## config.mk

```make
export PLATFORM = ihp-sg13g2
export DESIGN_NAME = uart_tx_arbiter
export DESIGN_NICKNAME = d
export VERILOG_FILES = /design/src/rtl/uart_tx_arbiter.sv
export SDC_FILE = /design/constraint.sdc
export NUM_CORES = 1
export LEC_CHECK = 0
export BUFFER_PORTS_ARGS = -buffer_cell sg13g2_buf_1
export CAP_MARGIN = 20
export CORE_ASPECT_RATIO = 1.1
export CORE_MARGIN = 20
export CORE_UTILIZATION = 45
export CTS_BUF_LIST = sg13g2_buf_4 sg13g2_buf_8
export CTS_CLUSTER_SIZE = 7
export DETAILED_ROUTE_END_ITERATION = 10
export HOLD_SLACK_MARGIN = 0.08
export PLACE_DENSITY = 0.77
export SETUP_SLACK_MARGIN = 0.05
export SLEW_MARGIN = 0
export SYNTH_ARGS = -nofsm -noshare
export SYNTH_HDL_FRONTEND = slang
export SYNTH_SLANG_ARGS = --single-unit
export TNS_END_PERCENT = 50
```

## constraint.sdc

```tcl
create_clock -name clk -period 1.97 [get_ports clk]
set_clock_uncertainty 0.2 [all_clocks]
set_input_delay 0 -clock clk [delete_from_list [all_inputs] [get_ports clk]]
set_output_delay 0 -clock clk [all_outputs]
set_load 0.02 [all_outputs]
```

## src/rtl/uart_tx_arbiter.sv

```systemverilog
// Round-robin arbiter that shares one uart_tx among NUM_REQ requesters,
// latching one byte per grant and sequencing start/busy/done for that frame.
module uart_tx_arbiter #(
   parameter int NUM_REQ      = 4,
   parameter int DATA_W       = 8,
   parameter int BUSY_TIMEOUT = 4
) (
   input  logic                          clk,
   input  logic                          rst_n,
   input  logic [NUM_REQ-1:0]            req_valid,
   input  logic [NUM_REQ*DATA_W-1:0]     req_data,
   input  logic [NUM_REQ-1:0]            req_parity_en,
   input  logic [NUM_REQ-1:0]            req_even_parity,
   output logic [NUM_REQ-1:0]            req_ready,
   output logic [NUM_REQ-1:0]            req_done,
   output logic [DATA_W-1:0]             data_in,
   output logic                          parity_en,
   output logic                          even_parity,
   output logic                          tx_start,
   input  logic                          tx_busy,
   output logic [$clog2(NUM_REQ)-1:0]    grant_id,
   output logic                          arb_busy,
   output logic                          timeout_err
);

   localparam int ID_W  = $clog2(NUM_REQ);
   localparam int CNT_W = $clog2(BUSY_TIMEOUT + 1);
   localparam logic [ID_W-1:0]  LAST_ID  = ID_W'(NUM_REQ - 1);
   localparam logic [CNT_W-1:0] CNT_LAST = CNT_W'(BUSY_TIMEOUT - 1);

   typedef enum logic [1:0] {IDLE, START, WAIT_BUSY, WAIT_DONE} state_t;

   state_t            state, next_state;
   logic [ID_W-1:0]   rr_ptr;
   logic [ID_W-1:0]   grant_idx;
   logic [ID_W-1:0]   scan_idx;
   logic              grant_valid;
   logic [CNT_W-1:0]  wait_cnt;
   logic              timeout_hit;
   logic              frame_done;

   // Wrap is an explicit compare so non-power-of-two NUM_REQ never lands on an unused index.
   always_comb begin
      grant_valid = 1'b0;
      grant_idx   = '0;
      scan_idx    = rr_ptr;
      for (int k = 0; k < NUM_REQ; k++) begin
         scan_idx = (scan_idx == LAST_ID) ? '0 : scan_idx + 1'b1;
         if (!grant_valid && req_valid[scan_idx]) begin
            grant_valid = 1'b1;
            grant_idx   = scan_idx;
         end
      end
      if (state != IDLE || tx_busy || !rst_n) begin
         grant_valid = 1'b0;
         grant_idx   = '0;
      end
   end

   assign timeout_hit = (state == WAIT_BUSY) && !tx_busy && (wait_cnt == CNT_LAST);
   assign frame_done  = ((state == WAIT_DONE) && !tx_busy) || timeout_hit;

   always_ff @(posedge clk) begin
      if (!rst_n) begin
         state <= IDLE;
      end else begin
         state <= next_state;
      end
   end

   always_comb begin
      next_state = state;
      unique case (state)
         IDLE:      if (grant_valid) next_state = START;
         START:     next_state = WAIT_BUSY;
         WAIT_BUSY: begin
            if (tx_busy) begin
               next_state = WAIT_DONE;
            end else if (timeout_hit) begin
               next_state = IDLE;
            end
         end
         WAIT_DONE: if (!tx_busy) next_state = IDLE;
         default:   next_state = IDLE;
      endcase
   end

   always_comb begin
      req_ready   = '0;
      req_done    = '0;
      tx_start    = (state == START);
      arb_busy    = (state != IDLE);
      timeout_err = timeout_hit;
      if (grant_valid) req_ready[grant_idx] = 1'b1;
      if (frame_done)  req_done[grant_id]   = 1'b1;
   end

   // Frame fields only change on a grant edge, so they stay stable for the whole frame.
   always_ff @(posedge clk) begin
      if (!rst_n) begin
         data_in     <= '0;
         parity_en   <= 1'b0;
         even_parity <= 1'b0;
         grant_id    <= '0;
         rr_ptr      <= LAST_ID;
         wait_cnt    <= '0;
      end else begin
         if (grant_valid) begin
            data_in     <= req_data[int'(grant_idx) * DATA_W +: DATA_W];
            parity_en   <= req_parity_en[grant_idx];
            even_parity <= req_even_parity[grant_idx];
            grant_id    <= grant_idx;
            rr_ptr      <= grant_idx;
         end
         if (state == START) begin
            wait_cnt <= '0;
         end else if (state == WAIT_BUSY && !tx_busy && !timeout_hit) begin
            wait_cnt <= wait_cnt + 1'b1;
         end
      end
   end

endmodule

```

## ihp-sg13g2_excerpts/config.mk

```make
# Some lines of ihp-sg13g2/config.mk
# The design's config.mk overrides what is set with ?=.
export DONT_USE_CELLS += \
sg13g2_lgcp_1 \
sg13g2_sighold \
sg13g2_slgcp_1 \
sg13g2_dfrbp_2
export MIN_ROUTING_LAYER    ?= Metal2
export MAX_ROUTING_LAYER    ?= Metal5
```

## ihp-sg13g2_excerpts/tech.lef

```lef
# Some lines of ihp-sg13g2/lef/sg13g2_tech.lef
LAYER Metal1
  TYPE ROUTING ;
  DIRECTION HORIZONTAL ;
  PITCH 0.42 ;
  WIDTH 0.16 ;
END Metal1
LAYER Metal2
  TYPE ROUTING ;
  DIRECTION VERTICAL ;
  PITCH 0.48 ;
  WIDTH 0.20 ;
END Metal2
LAYER Metal3
  TYPE ROUTING ;
  DIRECTION HORIZONTAL ;
  PITCH 0.42 ;
  WIDTH 0.20 ;
END Metal3
LAYER Metal4
  TYPE ROUTING ;
  DIRECTION VERTICAL ;
  PITCH 0.48 ;
  WIDTH 0.20 ;
END Metal4
LAYER Metal5
  TYPE ROUTING ;
  DIRECTION HORIZONTAL ;
  PITCH 0.42 ;
  WIDTH 0.20 ;
END Metal5
# Some lines of ihp-sg13g2/lef/sg13g2_stdcell.lef
SITE CoreSite
  CLASS CORE ;
  SIZE 0.48 BY 3.78 ;
END CoreSite
```

## ihp-sg13g2_excerpts/setRC.tcl

```tcl
# Some lines of ihp-sg13g2/setRC.tcl
# Resistance in kohm and capacitance in pF, per um of wire. Final timing uses extracted values instead.
set_layer_rc -layer Metal2 -resistance 2.53519E-03 -capacitance 1.69121E-04
set_layer_rc -layer Metal3 -resistance 1.54329E-03 -capacitance 1.82832E-04
set_layer_rc -layer Metal4 -resistance 6.31424E-04 -capacitance 1.66454E-04
set_layer_rc -layer Metal5 -resistance 6.84051E-04 -capacitance 8.57431E-05
set_wire_rc -signal -resistance 2.07259E-03 -capacitance 1.73072E-04
set_wire_rc -clock -resistance 2.48603E-03 -capacitance 1.44812E-04
```

## ihp-sg13g2_excerpts/cells.lib

```liberty
/* Excerpt of the cell library that the flow read, with its values unchanged. It holds, for a
   selection of cell families, the type with the most total area after synthesis of run 1. Some
   cells of the worst setup path after layout of run 1 are included. Delay tables are given for some
   arcs of that path, cut to the rows and columns near its slews and loads. The other tables are
   samples, cut to their first index points. Other cells, attributes and tables are omitted. */
/* ihp-sg13g2/lib/sg13g2_stdcell_typ_1p20V_25C.lib */
library (sg13g2_stdcell_typ_1p20V_25C) {
  delay_model : table_lookup;
  capacitive_load_unit (1,pf);
  leakage_power_unit : "1pW";
  time_unit : "1ns";
  voltage_unit : "1V";
  input_threshold_pct_fall : 50;
  input_threshold_pct_rise : 50;
  nom_temperature : 25;
  nom_voltage : 1.2;
  output_threshold_pct_fall : 50;
  output_threshold_pct_rise : 50;
  slew_lower_threshold_pct_fall : 20;
  slew_lower_threshold_pct_rise : 20;
  slew_upper_threshold_pct_fall : 80;
  slew_upper_threshold_pct_rise : 80;
  operating_conditions (sg13g2_stdcell_typ_1p20V_25C) {
    process : 1;
    temperature : 25;
    voltage : 1.2;
  }
  power_lut_template (POWER_7x7ds1) {
    variable_1 : input_transition_time;
    variable_2 : total_output_net_capacitance;
  }
  lu_table_template (TIMING_DELAY_7x7ds1) {
    variable_1 : input_net_transition;
    variable_2 : total_output_net_capacitance;
  }
  power_lut_template (passive_POWER_7x1ds1) {
    variable_1 : input_transition_time;
  }
  cell (sg13g2_a21oi_1) {
    area : 9.072;
    cell_leakage_power : 114.477;
    pin (Y) {
      direction : "output";
      function : "!((A1*A2)+B1)";
      max_capacitance : 0.3;
      timing () {
        related_pin : "A1";
        timing_sense : negative_unate;
        timing_type : combinational;
        cell_rise (TIMING_DELAY_7x7ds1) {
          index_1 ("0.0186, 0.0966, 0.174");
          index_2 ("0.001, 0.0234, 0.039");
          values ( \
            "0.0469102, 0.178703, 0.268736", \
            "0.0726478, 0.211162, 0.301619", \
            "0.0867366, 0.238452, 0.33006" \
          );
        }
      }
      internal_power () {
        related_pin : "B1";
        rise_power (POWER_7x7ds1) {
          index_1 ("0.0186, 0.0966");
          index_2 ("0.001, 0.0234, 0.039");
          values ( \
            "0.00220478, 0.00264468, 0.0026041", \
            "0.00214634, 0.00240001, 0.00244723" \
          );
        }
      }
    }
    pin (A1) {
      direction : "input";
      capacitance : 0.00301392;
    }
    pin (A2) {
      direction : "input";
      capacitance : 0.00304949;
    }
    pin (B1) {
      direction : "input";
      capacitance : 0.00287829;
    }
  }
  cell (sg13g2_and4_1) {
    area : 14.5152;
    cell_leakage_power : 151.909;
    pin (X) {
      direction : "output";
      function : "(A*B*C*D)";
      max_capacitance : 0.3;
      timing () {
        related_pin : "D";
        timing_sense : positive_unate;
        timing_type : combinational;
        cell_rise (TIMING_DELAY_7x7ds1) {
          index_1 ("0.0186, 0.0966");
          index_2 ("0.001, 0.0234, 0.039");
          values ( \
            "0.139669, 0.222515, 0.268042", \
            "0.167619, 0.250848, 0.296248" \
          );
        }
      }
    }
    pin (A) {
      direction : "input";
      capacitance : 0.00236977;
    }
    pin (B) {
      direction : "input";
      capacitance : 0.00249579;
    }
    pin (C) {
      direction : "input";
      capacitance : 0.00249119;
    }
    pin (D) {
      direction : "input";
      capacitance : 0.00249915;
    }
  }
  cell (sg13g2_buf_2) {
    area : 9.072;
    pin (X) {
      direction : "output";
      function : "A";
      max_capacitance : 0.6;
      timing () {
        related_pin : "A";
        timing_sense : positive_unate;
        timing_type : combinational;
        cell_rise (TIMING_DELAY_7x7ds1) {
          index_1 ("0.0186, 0.0966");
          index_2 ("0.001, 0.0468");
          values ( \
            "0.0560683, 0.126202", \
            "0.0935084, 0.164723" \
          );
        }
      }
    }
    pin (A) {
      direction : "input";
      capacitance : 0.00261926;
    }
  }
  cell (sg13g2_dfrbpq_1) {
    area : 48.9888;
    cell_leakage_power : 510.516;
    pin (Q) {
      direction : "output";
      function : "IQ";
      max_capacitance : 0.3;
    }
    pin (CLK) {
      direction : "input";
      capacitance : 0.00276968;
      internal_power () {
        rise_power (passive_POWER_7x1ds1) {
          index_1 ("0.0186, 0.0966");
          values ( \
            "0.0110468, 0.0106605" \
          );
        }
      }
    }
    pin (D) {
      direction : "input";
      capacitance : 0.00141962;
    }
    pin (RESET_B) {
      direction : "input";
      capacitance : 0.00508666;
    }
    ff (IQ,IQN) {
      clear : "RESET_B'";
      clocked_on : "CLK";
      next_state : "D";
    }
  }
  cell (sg13g2_nand3_1) {
    area : 9.072;
    cell_leakage_power : 87.1848;
    pin (Y) {
      direction : "output";
      function : "!(A*B*C)";
      max_capacitance : 0.3;
    }
    pin (A) {
      direction : "input";
      capacitance : 0.00287977;
    }
    pin (B) {
      direction : "input";
      capacitance : 0.00300949;
    }
    pin (C) {
      direction : "input";
      capacitance : 0.00297917;
    }
  }
  cell (sg13g2_nor2b_2) {
    area : 12.7008;
    pin (Y) {
      direction : "output";
      function : "!(A+!B_N)";
      max_capacitance : 0.6;
      timing () {
        related_pin : "B_N";
        timing_sense : positive_unate;
        timing_type : combinational;
        cell_rise (TIMING_DELAY_7x7ds1) {
          index_1 ("0.0966, 0.174, 0.3294");
          index_2 ("0.001, 0.0468, 0.078");
          values ( \
            "0.116584, 0.252127, 0.34221", \
            "0.14183, 0.278166, 0.368214", \
            "0.178896, 0.316831, 0.406917" \
          );
        }
      }
    }
    pin (A) {
      direction : "input";
      capacitance : 0.00567165;
    }
    pin (B_N) {
      direction : "input";
      capacitance : 0.00268047;
    }
  }
  cell (sg13g2_o21ai_1) {
    area : 9.072;
    cell_leakage_power : 126.64;
    pin (Y) {
      direction : "output";
      function : "!((A1+A2)*B1)";
      max_capacitance : 0.3;
      timing () {
        related_pin : "A2";
        timing_sense : negative_unate;
        timing_type : combinational;
        cell_fall (TIMING_DELAY_7x7ds1) {
          index_1 ("0.0186, 0.0966");
          index_2 ("0.001, 0.0234");
          values ( \
            "0.0393224, 0.133673", \
            "0.0625656, 0.168741" \
          );
        }
      }
    }
    pin (A1) {
      direction : "input";
      capacitance : 0.00337155;
    }
    pin (A2) {
      direction : "input";
      capacitance : 0.0033406;
    }
    pin (B1) {
      direction : "input";
      capacitance : 0.00320963;
    }
  }
}
```

## After elaboration in Yosys (flattened, before gate mapping)

Cells that the tools add are included.
Widths: inputs -> output; s select.

- Word-level logic and storage cells: 92
- Bits in registers: 19
- Output and inout port bits: 23
- Bits of input ports: 47

- Reductions and logical operators: 22
- Equality and inequality tests: 11
- Shifts and indexed selects: 1
- Bitwise gates (word level): 1
- Multiplexer cells: 37
- Magnitude comparators: 8
- Add/sub/neg operators: 5

Operators with widths:

| operator | number |
|---|---|
| $shiftx 32x6->8 | 1 |
| $mux 2 | 13 |
| $lt 2x3->1 const B | 6 |
| $mux 1 | 13 |
| $bmux 1 s2 | 6 |
| $eq 2x2->1 const B | 6 |
| $logic_and 1x1->1 | 9 |
| $add 2x1->2 const B | 4 |
| $mux 4 | 2 |
| $pmux 2 s4 | 1 |
| $logic_not 1->1 | 6 |
| $demux 1 s2 | 2 |
| $ge 2x1->1 const B | 2 |
| $ne 2x2->1 const B | 2 |
| $add 3x1->3 const B | 1 |
| $eq 3x2->1 const B | 1 |
| $logic_or 1x1->1 | 3 |
| $ne 3x3->1 const B | 1 |
| $reduce_and 3->1 | 1 |
| $eq 2x1->1 const B | 1 |
| $logic_not 2->1 | 1 |
| $reduce_bool 2->1 | 1 |
| $reduce_or 2->1 | 1 |
| $not 1->1 | 1 |

## Longest topological paths before layout

Gate-level depths: netlist of run 1.

- Depth in word-level cells: 20
- Depth in mapped cells: 7
- Mapped depth without buffers: 5

## Least setup slack after synthesis of run 1

Ideal clock, no wire load.

- Path type: reg-to-reg
- Start: register rr_ptr[0]
- End: register data_in[2]
- Path slack: 0.797 ns
- Path buffers: 1
- Stages on the path, launching flop included: 7
- Arrival: 0.848 ns
- Clock period less this slack: 1.173 ns
- Required time: 1.645 ns
- Setup time: 0.125 ns
- Cells stage by stage: dfrbpq_1 > nand2b_1 > a21o_1 > nand3_1 > buf_4 > a221oi_1 > a21oi_1

- Cells in the longest elaborated chain, start to end: 16

Ends and longest elaborated chain:

| element | line | text |
|---|---|---|
| start, declared | 34 | `logic [ID_W-1:0] rr_ptr;` |
| start signal, assigned | 113 | `rr_ptr <= grant_idx;` |
| $add 2x1->2 / $eq 2x2->1 (equally long branches) | 48 | `scan_idx = (scan_idx == LAST_ID) ? '0 : scan_idx + 1'b1;` |
| $mux 2 (*) | 48 |  |
| parallel branches: the longest is 14 deep, another holds $add 2x1->2 | n/a |  |
| end signal, assigned | 109 | `data_in <= req_data[int'(grant_idx) * DATA_W +: DATA_W];` |
| end, declared | 16 | `output logic [DATA_W-1:0] data_in,` |

Mark *: on every way between the ends. The select of a mux whose other input is x is not followed.
A chain may end at the register's enable or synchronous reset.

## Final worst setup path of run 1

- Start: input port rst_n
- End: register even_parity

- Cells in the longest elaborated chain, start to end: 5

Ends and longest elaborated chain:

| element | line | text |
|---|---|---|
| start, declared | 9 | `input logic rst_n,` |
| $logic_not 1->1 | n/a |  |
| $logic_or 1x1->1 | 54 | `if (state != IDLE \|\| tx_busy \|\| !rst_n) begin` |
| $mux 2 | 54 |  |
| $bmux 1 s2 | 111 | `even_parity <= req_even_parity[grant_idx];` |
| $mux 1 (implied by the code) | 111 |  |
| end signal, assigned | 111 |  |
| end, declared | 18 | `output logic even_parity,` |

Parallel ways exist; a longest one is shown, timed or not. The select of a mux whose other input is x is not followed.

## Cells and area after synthesis of run 1, for the excerpt's cell types

Cells by type:

| cell | number | area of all instances (um^2) |
|---|---|---|
| dfrbpq_1 | 19 | 930.8 |
| a21oi_1 | 39 | 353.8 |
| o21ai_1 | 23 | 208.7 |
| and4_1 | 10 | 145.2 |
| nand3_1 | 12 | 108.9 |
| buf_2 | 8 | 72.6 |
| types not in the excerpt (18) | 88 | 776.5 |
| all cells | 199 | 2596.4 |

## Slew, load and delay along the final worst setup path of run 1

With extracted wires. A load is pins plus wire; the timer also models wire resistance, so a delay can differ from the table's value at that load.

- Path type: input-to-reg
- Input arrival: 0.0000 ns

Arcs:

| cell | pins | transitions | input wire delay (ns) | input transition (ns) | load (pF) | cell delay (ns) | output arrival (ns) |
|---|---|---|---|---|---|---|---|
| dlygate4sd3_1 | A to X | rise to rise | 0.0000 | 0.0000 | 0.0041 | 0.3462 | 0.3462 |
| buf_1 | A to X | rise to rise | 0.0000 | 0.0384 | 0.0323 | 0.1487 | 0.4949 |
| nor2b_2 | B_N to Y | rise to rise | 0.0002 | 0.1373 | 0.0159 | 0.1740 | 0.6691 |
| and2_2 | B to X | rise to rise | 0.0002 | 0.0867 | 0.0331 | 0.1703 | 0.8396 |
| buf_2 | A to X | rise to rise | 0.0006 | 0.0841 | 0.0317 | 0.1348 | 0.9749 |
| and4_1 | D to X | rise to rise | 0.0004 | 0.0747 | 0.0039 | 0.1706 | 1.1459 |
| o21ai_1 | A2 to Y | rise to fall | 0.0000 | 0.0424 | 0.0035 | 0.0572 | 1.2032 |
| dlygate4sd3_1 | A to X | fall to fall | 0.0000 | 0.0560 | 0.0077 | 0.4029 | 1.6061 |
| a21oi_1 | A1 to Y | fall to rise | 0.0001 | 0.0500 | 0.0077 | 0.0976 | 1.7039 |

- Arrival: 1.7040 ns
- Required time: 1.8233 ns
- Path slack: 0.1193 ns

==> impl_summary.md, run 1 <==
Global routing
The number of antenna violations at the first check in global routing is 0. In the global route stage, overall resource usage came out at 8.33%. Summed over all layers, the global routing overflow is 0. The number of global-route vias before repair came to 1916.

The first-pass GRT wire length is 12.2 mm. Entering global routing, the biggest net connects 9 pins.

Place
The placed instance area is 0.00322 sq mm. In this run the tool buffered the top-level ports with 69 buffer cells. The routability-driven placement congestion ratio is 0.544. Including well taps, the total number of placed cells is 287.

The final HPWL from detailed placement is 5.61 mm.

Layout
The finished layout holds 342 standard cells, fillers aside. Summing all non-filler instances in the final layout gives an area of 0.00404 sq mm. The number of filler cells placed in the layout is 261. The post-route core utilization is 74.2%. The count of nets after finishing is 390. The layout overhead on the synthesized area is 55.6%. Of the cells placed in the final design, the portion with a size suffix greater than 1 is 3.80%.

The repair_antennas step left the layout with diodes totalling 0.

Floorplan
The floorplan has 20 rows. Measured along the y axis, the die boundary spans 120 microns. The floorplan step set the die width to 112 microns. The number of top-level pins is 70.

The area of the placeable core is 0.00544 sq mm. The die covers 0.0135 sq mm. The initial utilization of the core area, before any placement, comes to 47.7%. The number of well taps is 0.

Routing
Using the TritonRoute via totals, the vias-per-cell ratio works out to 5.80. The total number of vias is 1985. The count of unresolved DRC violations after routing is 0. After detailed routing, the average wire length per cell comes to 23.6 microns.

The first detailed-routing pass ran for 4 iterations. The total wirelength of the detailed-routed design is 8.07 mm. For this block, the initial DRC count from the detailed router was 139.

In this run the remaining antenna-violating nets after routing total 0.

Clocking
The sink count of the clock tree is 19. Clock tree synthesis inserted a total of 5 buffers. In this run the clock root is driven by a sg13g2_buf_4.

TritonCTS built the clock tree. The clock latency on the worst-skew pair is 190 ps. The H-tree was split into 2 levels.

The number of buffers on the longest clock path is 2. After clock tree synthesis, the clock-pin slew on the worst setup and hold paths is 40 ps.

Timing
The number of max-fanout violations in the final report is 0. The final setup TNS is 0 ps. The number of endpoints with negative hold slack in the final report is 0. The number of max-slew violations in the final report was 0.

Subtracting the final worst setup slack from the clock period gives 1850 ps. The transition at the pin with the smallest max-transition slack is 192 ps. The worst pin sits at a relative slew slack of 92.3%. The maximum clock frequency is 540 MHz. In the finished design, the share of the clock period the worst path needs comes to 93.9%. Setup repair after global routing left no endpoint under its margin. The number of setup violations in the final report is 0.

Setup path
The cell family contributing the most delay on the critical path is buffers and inverters. For the worst setup path, the data arrival time is 1700 ps. The startpoint identified for the worst register-to-register timing path is rr_ptr[1]. The most frequent cell on the critical path is sg13g2_dlygate4sd3_1.

For this design, the slowest cell found on the critical path is sg13g2_dlygate4sd3_1. The worst setup path startpoint is rst_n. The highest fanout seen on the critical path is 8. The worst setup path is launched from an input pin. The critical path endpoint category is a register. The required time of the worst setup path is 1820 ps. The critical path goes through dlygate4sd3_1 -> buf_1 -> nor2b_2 -> and2_2 -> buf_2 -> and4_1 -> o21ai_1 -> dlygate4sd3_1 -> a21oi_1. The number of buffers and inverters on the critical path is 4. The critical path is of the in -> reg type. The largest single stage delay on the critical path is 400 ps.

Pwr
The ratio of total power to cell area is 252 mW/mm^2. For this design the static power due to leakage is 115 nW. Across the VDD grid, the largest voltage drop is 1.40 mV.

Yosys
The sequential-to-total area share from yosys stat is 35.8%. The number of cells produced by synthesis is 199. The number of warnings reported in the yosys synthesis log is 1.

The cell area after technology mapping is 0.00260 sq mm. Synthesis instantiated 24 different standard cells from the library. The synthesized design contains 19 register bits.

A synthesized cell averages 13.0 sq um.

Min path
The origin of the worst min-delay path is wait_cnt[2]. The classification of the worst-slack hold path is reg -> reg.

Run
The tool flagged a number of max-cap violations equal to 0.

Run status
The flow ran to the end, and the final reports show no timing, DRC or antenna violations.
==> registers in the layout, indices dropped and copies added, names as in the netlist <==
name / flops
parity_en: 1
state: 2
rr_ptr: 2
data_in: 8
even_parity: 1
grant_id: 2
wait_cnt: 3
==> area by class of cell <==
class / count / area, sq um / share of cell area, %
Multi-Input combinational cell: 146 / 1440 / 35.6
Clock inverter: 1 / 5.44 / 0.135
Timing Repair Buffer: 136 / 1370 / 33.9
Sequential cell: 19 / 931 / 23.0
Inverter: 16 / 87.1 / 2.16
Tie cell: 19 / 138 / 3.41
Clock buffer: 5 / 72.6 / 1.80
==> Yosys cell counts <==
library cell | instances | area (sq um)
sg13g2_buf_2 | 8 | 72.6
sg13g2_and2_1 | 4 | 36.3
sg13g2_nor2b_1 | 8 | 72.6
sg13g2_and3_1 | 3 | 38.1
sg13g2_nor2_1 | 12 | 87.1
sg13g2_a22oi_1 | 1 | 10.8
sg13g2_nand2_2 | 1 | 10.9
sg13g2_nand3_1 | 12 | 109
sg13g2_nor3_1 | 6 | 54.4
sg13g2_buf_1 | 8 | 58.1
sg13g2_inv_1 | 16 | 87.1
sg13g2_or2_1 | 1 | 9.07
sg13g2_a21o_1 | 1 | 12.7
sg13g2_o21ai_1 | 23 | 209
sg13g2_tiehi | 1 | 7.26
sg13g2_a221oi_1 | 11 | 160
sg13g2_or3_1 | 1 | 12.7
sg13g2_dfrbpq_1 | 19 | 931
sg13g2_nor2_2 | 1 | 10.9
sg13g2_a21oi_1 | 39 | 354
sg13g2_and4_1 | 10 | 145
sg13g2_nand2_1 | 8 | 58.1
sg13g2_nand2b_1 | 4 | 36.3
sg13g2_buf_4 | 1 | 14.5
==> logic make-up after synthesis <==
group / synth area share (%)
and+or+nand+nor: 26.2
other: 0.280
AOI/OAI and AO/OA: 28.7
DFF: 35.8
buffers and inverters: 8.94
==> worst paths after layout <==
kind	to	slack [ps]	cells after the start
setup / recovery	even_parity	120	9
hold / removal	wait_cnt[1]	100	1
setup reg to reg	even_parity	130	8
hold reg to reg	wait_cnt[1]	100	1
==> power breakdown <==
group | total, mW | internal [mW] | switching [mW]
Sequential | 0.562 | 0.550 | 0.0125
Clock | 0.185 | 0.0948 | 0.0903
Combinational | 0.273 | 0.130 | 0.142
Total | 1.02 | 0.775 | 0.245
==> cells in the final DEF (no fill, tap or decap), types with 4 or more instances in the layout <==
cell type              n
sg13g2_nand3_1        12
sg13g2_dfrbpq_1       19
sg13g2_nand2b_1        4
sg13g2_nor2_1         12
sg13g2_tiehi          19
sg13g2_o21ai_1        23
sg13g2_and4_1         10
sg13g2_nor3_1          6
sg13g2_a221oi_1       11
sg13g2_a21oi_1        38
sg13g2_buf_1          92
sg13g2_buf_4           6
sg13g2_dlygate4sd3_1  41
sg13g2_inv_1          17
sg13g2_nand2_1         8
sg13g2_nor2b_1         7
==> repair_timing <==
item                                    in CTS  in global routing
setup buffers                                0                  8
endpoints found under the setup margin       0                  8
gates resized for setup                      0                  4
hold buffers                                41                  0
endpoints found under the hold margin       18                  0
==> metal layers <==
layer	global-route usage, %	vias up	wire length (microns)
Metal3	11.6	104	3270
Metal5	0	-	0
Metal2	23.3	886	4230
Metal1	-	995	-
Metal4	0	0	565
==> per-stage QoR <==
step / setup slack [ps] / power, mW / hold slack [ps]
after floorplan: 797 / 0.691 / -64.4
after global placement: 522 / 0.755 / 45.5
after detailed placement: 462 / 0.758 / 52.4
after CTS: 74.8 / 1.00 / 108
after global routing: 21.4 / 1.07 / 123
final: 119 / 1.02 / 104
==> worst reg2reg max path: stages, from the launching register on <==
cell and delay [ps]:
sg13g2_dfrbpq_1 230, sg13g2_inv_1 90, sg13g2_a21oi_2 160, sg13g2_buf_1 180, sg13g2_buf_1 140, sg13g2_and4_1 160, sg13g2_o21ai_1 60, sg13g2_dlygate4sd3_1 400
sg13g2_a21oi_1 100
(Power assumes the default switching activity.)
==> inputs of run 2 (changes only) <==
Settings changed: REMOVE_ABC_BUFFERS set to 1.
==> impl_summary.md, run 2 (synthesized netlist as in run 1, its figures left out) <==
Layout
The flip-flop and latch area is 931 sq um. Leaving out fill and tap cells, the most frequent cells in the layout are 89 x sg13g2_buf_1, 43 x sg13g2_dlygate4sd3_1, 38 x sg13g2_a21oi_1. For this run, the post-layout net count is 388. The register with the most flip-flops in the layout has 8 of them. The largest registers in the layout are data_in (8), wait_cnt (3). The layout cell share with drive strength beyond 1 is 3.24%. The leading cell type in the layout, fill and taps excluded is sg13g2_buf_1. Summing all multi-input logic gate instances after layout gives 0.00144 sq mm.

The area growth from synthesis to layout is 55.4%. data_in holds more flip-flops than any other register. The number of filler cells placed in the layout is 243. The number of antenna diodes is 0. The number of standard cells in the final layout excluding fillers is 340. The finished cells cover 0.00404 sq mm.

Pwr
The internal power is 0.771 mW. Of the total power, registers draw 55.5%. The switching fraction of total power is 23.9%.

Per report_power, the clock group accounts for 18.6% of the total. The leakage component of the power is 119 nW. Per report_power, the combinational group accounts for 26.0% of the total.

In this run the power spent charging and discharging nets is 0.242 mW. The ratio of total power to cell area is 251 mW/mm^2. The maximum VDD drop is 2.31 mV.

Clocking
The register clock-pin slew on the reported worst setup and hold paths is 40 ps. TritonCTS created 5 clock buffers. The sink count of the clock tree is 19. The count of H-tree levels built during CTS is 2. Counting along the longest clock path gives a buffer depth of 2. In this run the clock root is driven by a sg13g2_buf_4. The clock latency on the worst-skew pair is 190 ps. The TritonCTS clock tree is done.

Setup path
The critical path endpoint category is a register. For the worst setup path, the data required time is 1840 ps. The critical path is of the in -> reg type. STA classifies the critical path startpoint as an input pin. Of all nets on the critical path, the largest fanout is 8. At the worst endpoint, the arrival time is 1710 ps.

Routing
The count of antenna-violating nets left after detailed routing is 0. The total wirelength of the detailed-routed design is 7.72 mm. For this block, the initial DRC count from the detailed router was 127. The Metal2 wire length is 3.95 mm. The Metal3 routed wirelength is 3.30 mm. The detailed router placed 1905 vias in this run. The final routed wire length divided by cell count is 22.7 microns.

Wire segments on Metal4 add up to 458 microns in the final route. For this run, the detailed router's first-pass iteration total came to 4. The detailed-route vias per instance is 5.60.

In the routed design, unresolved DRC markers number 0.

Timing
The worst path setup slack after routing is 135 ps. The number of endpoints with negative hold slack in the final report is 0. The relative slew slack is 91.6%. The number of max-fanout violations in the final report is 0. The transition at the pin with the smallest max-transition slack is 211 ps. The part of the cycle the worst path needs is 93.2%. The number of max-slew violations in the final report is 0. Setup violations remaining at the end of the flow were counted as 0. Based on the critical path, the design can be clocked at up to 545 MHz. Subtracting the final worst setup slack from the clock period gives 1840 ps. The final setup TNS is 0 ps. Setup repair after global routing left no endpoint under its margin.

Floorplan
The area of the placeable core is 0.00544 sq mm. Once the floorplan was initialized, standard cells occupied 47.7% of the core. The floorplan has 20 rows.

The number of top-level pins is 70. Tap insertion was completed with 0 tapcells. The floorplan step defined a die boundary enclosing 0.0135 sq mm.

The overall die width is 112 microns. In this run the vertical extent of the chip is 120 microns.

Place
The final HPWL from detailed placement is 5.60 mm. The worst slack after detailed placement is 486 ps. Once placement finished, the instance area stood at 0.00323 sq mm.

Once placement completed, the tool counted placed cells totaling 289. The routability-driven placement congestion ratio is 0.562. The total of buffers placed on input and output ports is 69.

Min path
The classification of the worst-slack hold path is in -> reg.

Global routing
Summed over all layers, the global routing overflow is 0. Entering global routing, the biggest net connects 9 pins. In the global route stage, overall resource usage came out at 8.29%.

The number of antenna violations at the first check in global routing is 0. The first-pass GRT wire length is 12.3 mm. The number of global-route vias before repair was 1842.

Run
The tool flagged a number of max-cap violations equal to 0.

Run status
The run finished with clean final reports.
==> run 2: changes by cell type in the layout (fill, tap and decap cells not counted), sizes merged <==
cell	delta
dlygate4sd3	+2
buf	-4
==> run 2: per-stage QoR <==
step / total power [mW] / hold WS [ps] / util [%]
final: 1.01 / 90.1 / 74.1
after global routing: 1.06 / 118 / 74.1
after CTS: 1.01 / 83.5 / 73.6
after detailed placement: 0.759 / 36.0 / 59.3
after global placement: 0.757 / 38.2 / 59.3
after floorplan: 0.675 / -113 / -
==> run 2: layout make-up <==
cell class | instances | share of cell area [%]
repair buffers | 134 | 33.9
clock buffers | 5 | 1.80
tie cells | 19 | 3.42
flip-flops and latches | 19 | 23.1
multi-input cells | 146 | 35.6
inverters | 16 | 2.16
clock inverters | 1 | 0.135
==> run 2: worst paths after layout <==
check                    start           to  slack, ps  cells past startpoint
hold reg to reg    wait_cnt[2]  wait_cnt[1]        110                      1
setup / recovery         rst_n   data_in[5]        130                      9
hold / removal    req_valid[3]     state[0]         90                      4
setup reg to reg     rr_ptr[1]    parity_en        160                      8
==> run 2: metal layers <==
metal / up-vias / track usage (%) / share of wire, %
Metal5: - / 0 / 0.078
Metal1: 990 / - / -
Metal4: 2 / 0.109 / 5.9
Metal3: 88 / 11.4 / 43
Metal2: 825 / 23.2 / 51
==> run 2: worst max-delay path, stage by stage <==
cell	delay [ps]
sg13g2_dlygate4sd3_1	340
sg13g2_buf_1	130
sg13g2_nor2b_2	170
sg13g2_and2_1	170
sg13g2_nand2_2	150
sg13g2_buf_2	170
sg13g2_a221oi_1	100
sg13g2_dlygate4sd3_1	410
sg13g2_a21oi_1	70
==> run 2: timing repair <==
item | CTS | global route
endpoints found under the hold margin | 18 | 0
setup buffers | 0 | 2
hold buffers | 43 | 0
resized for setup | 0 | 4
endpoints found under the setup margin | 0 | 9
==> run 2: power by group through the flow <==
| stage | clock network [mW] | registers [mW] | logic [mW] |
|---|---|---|---|
| after CTS | 0.190 | 0.562 | 0.254 |
| final | 0.188 | 0.562 | 0.263 |
| after detailed placement | 0 | 0.568 | 0.191 |
| after global routing | 0.208 | 0.563 | 0.290 |
| after global placement | 0 | 0.567 | 0.190 |
| after floorplan | 0 | 0.575 | 0.0994 |
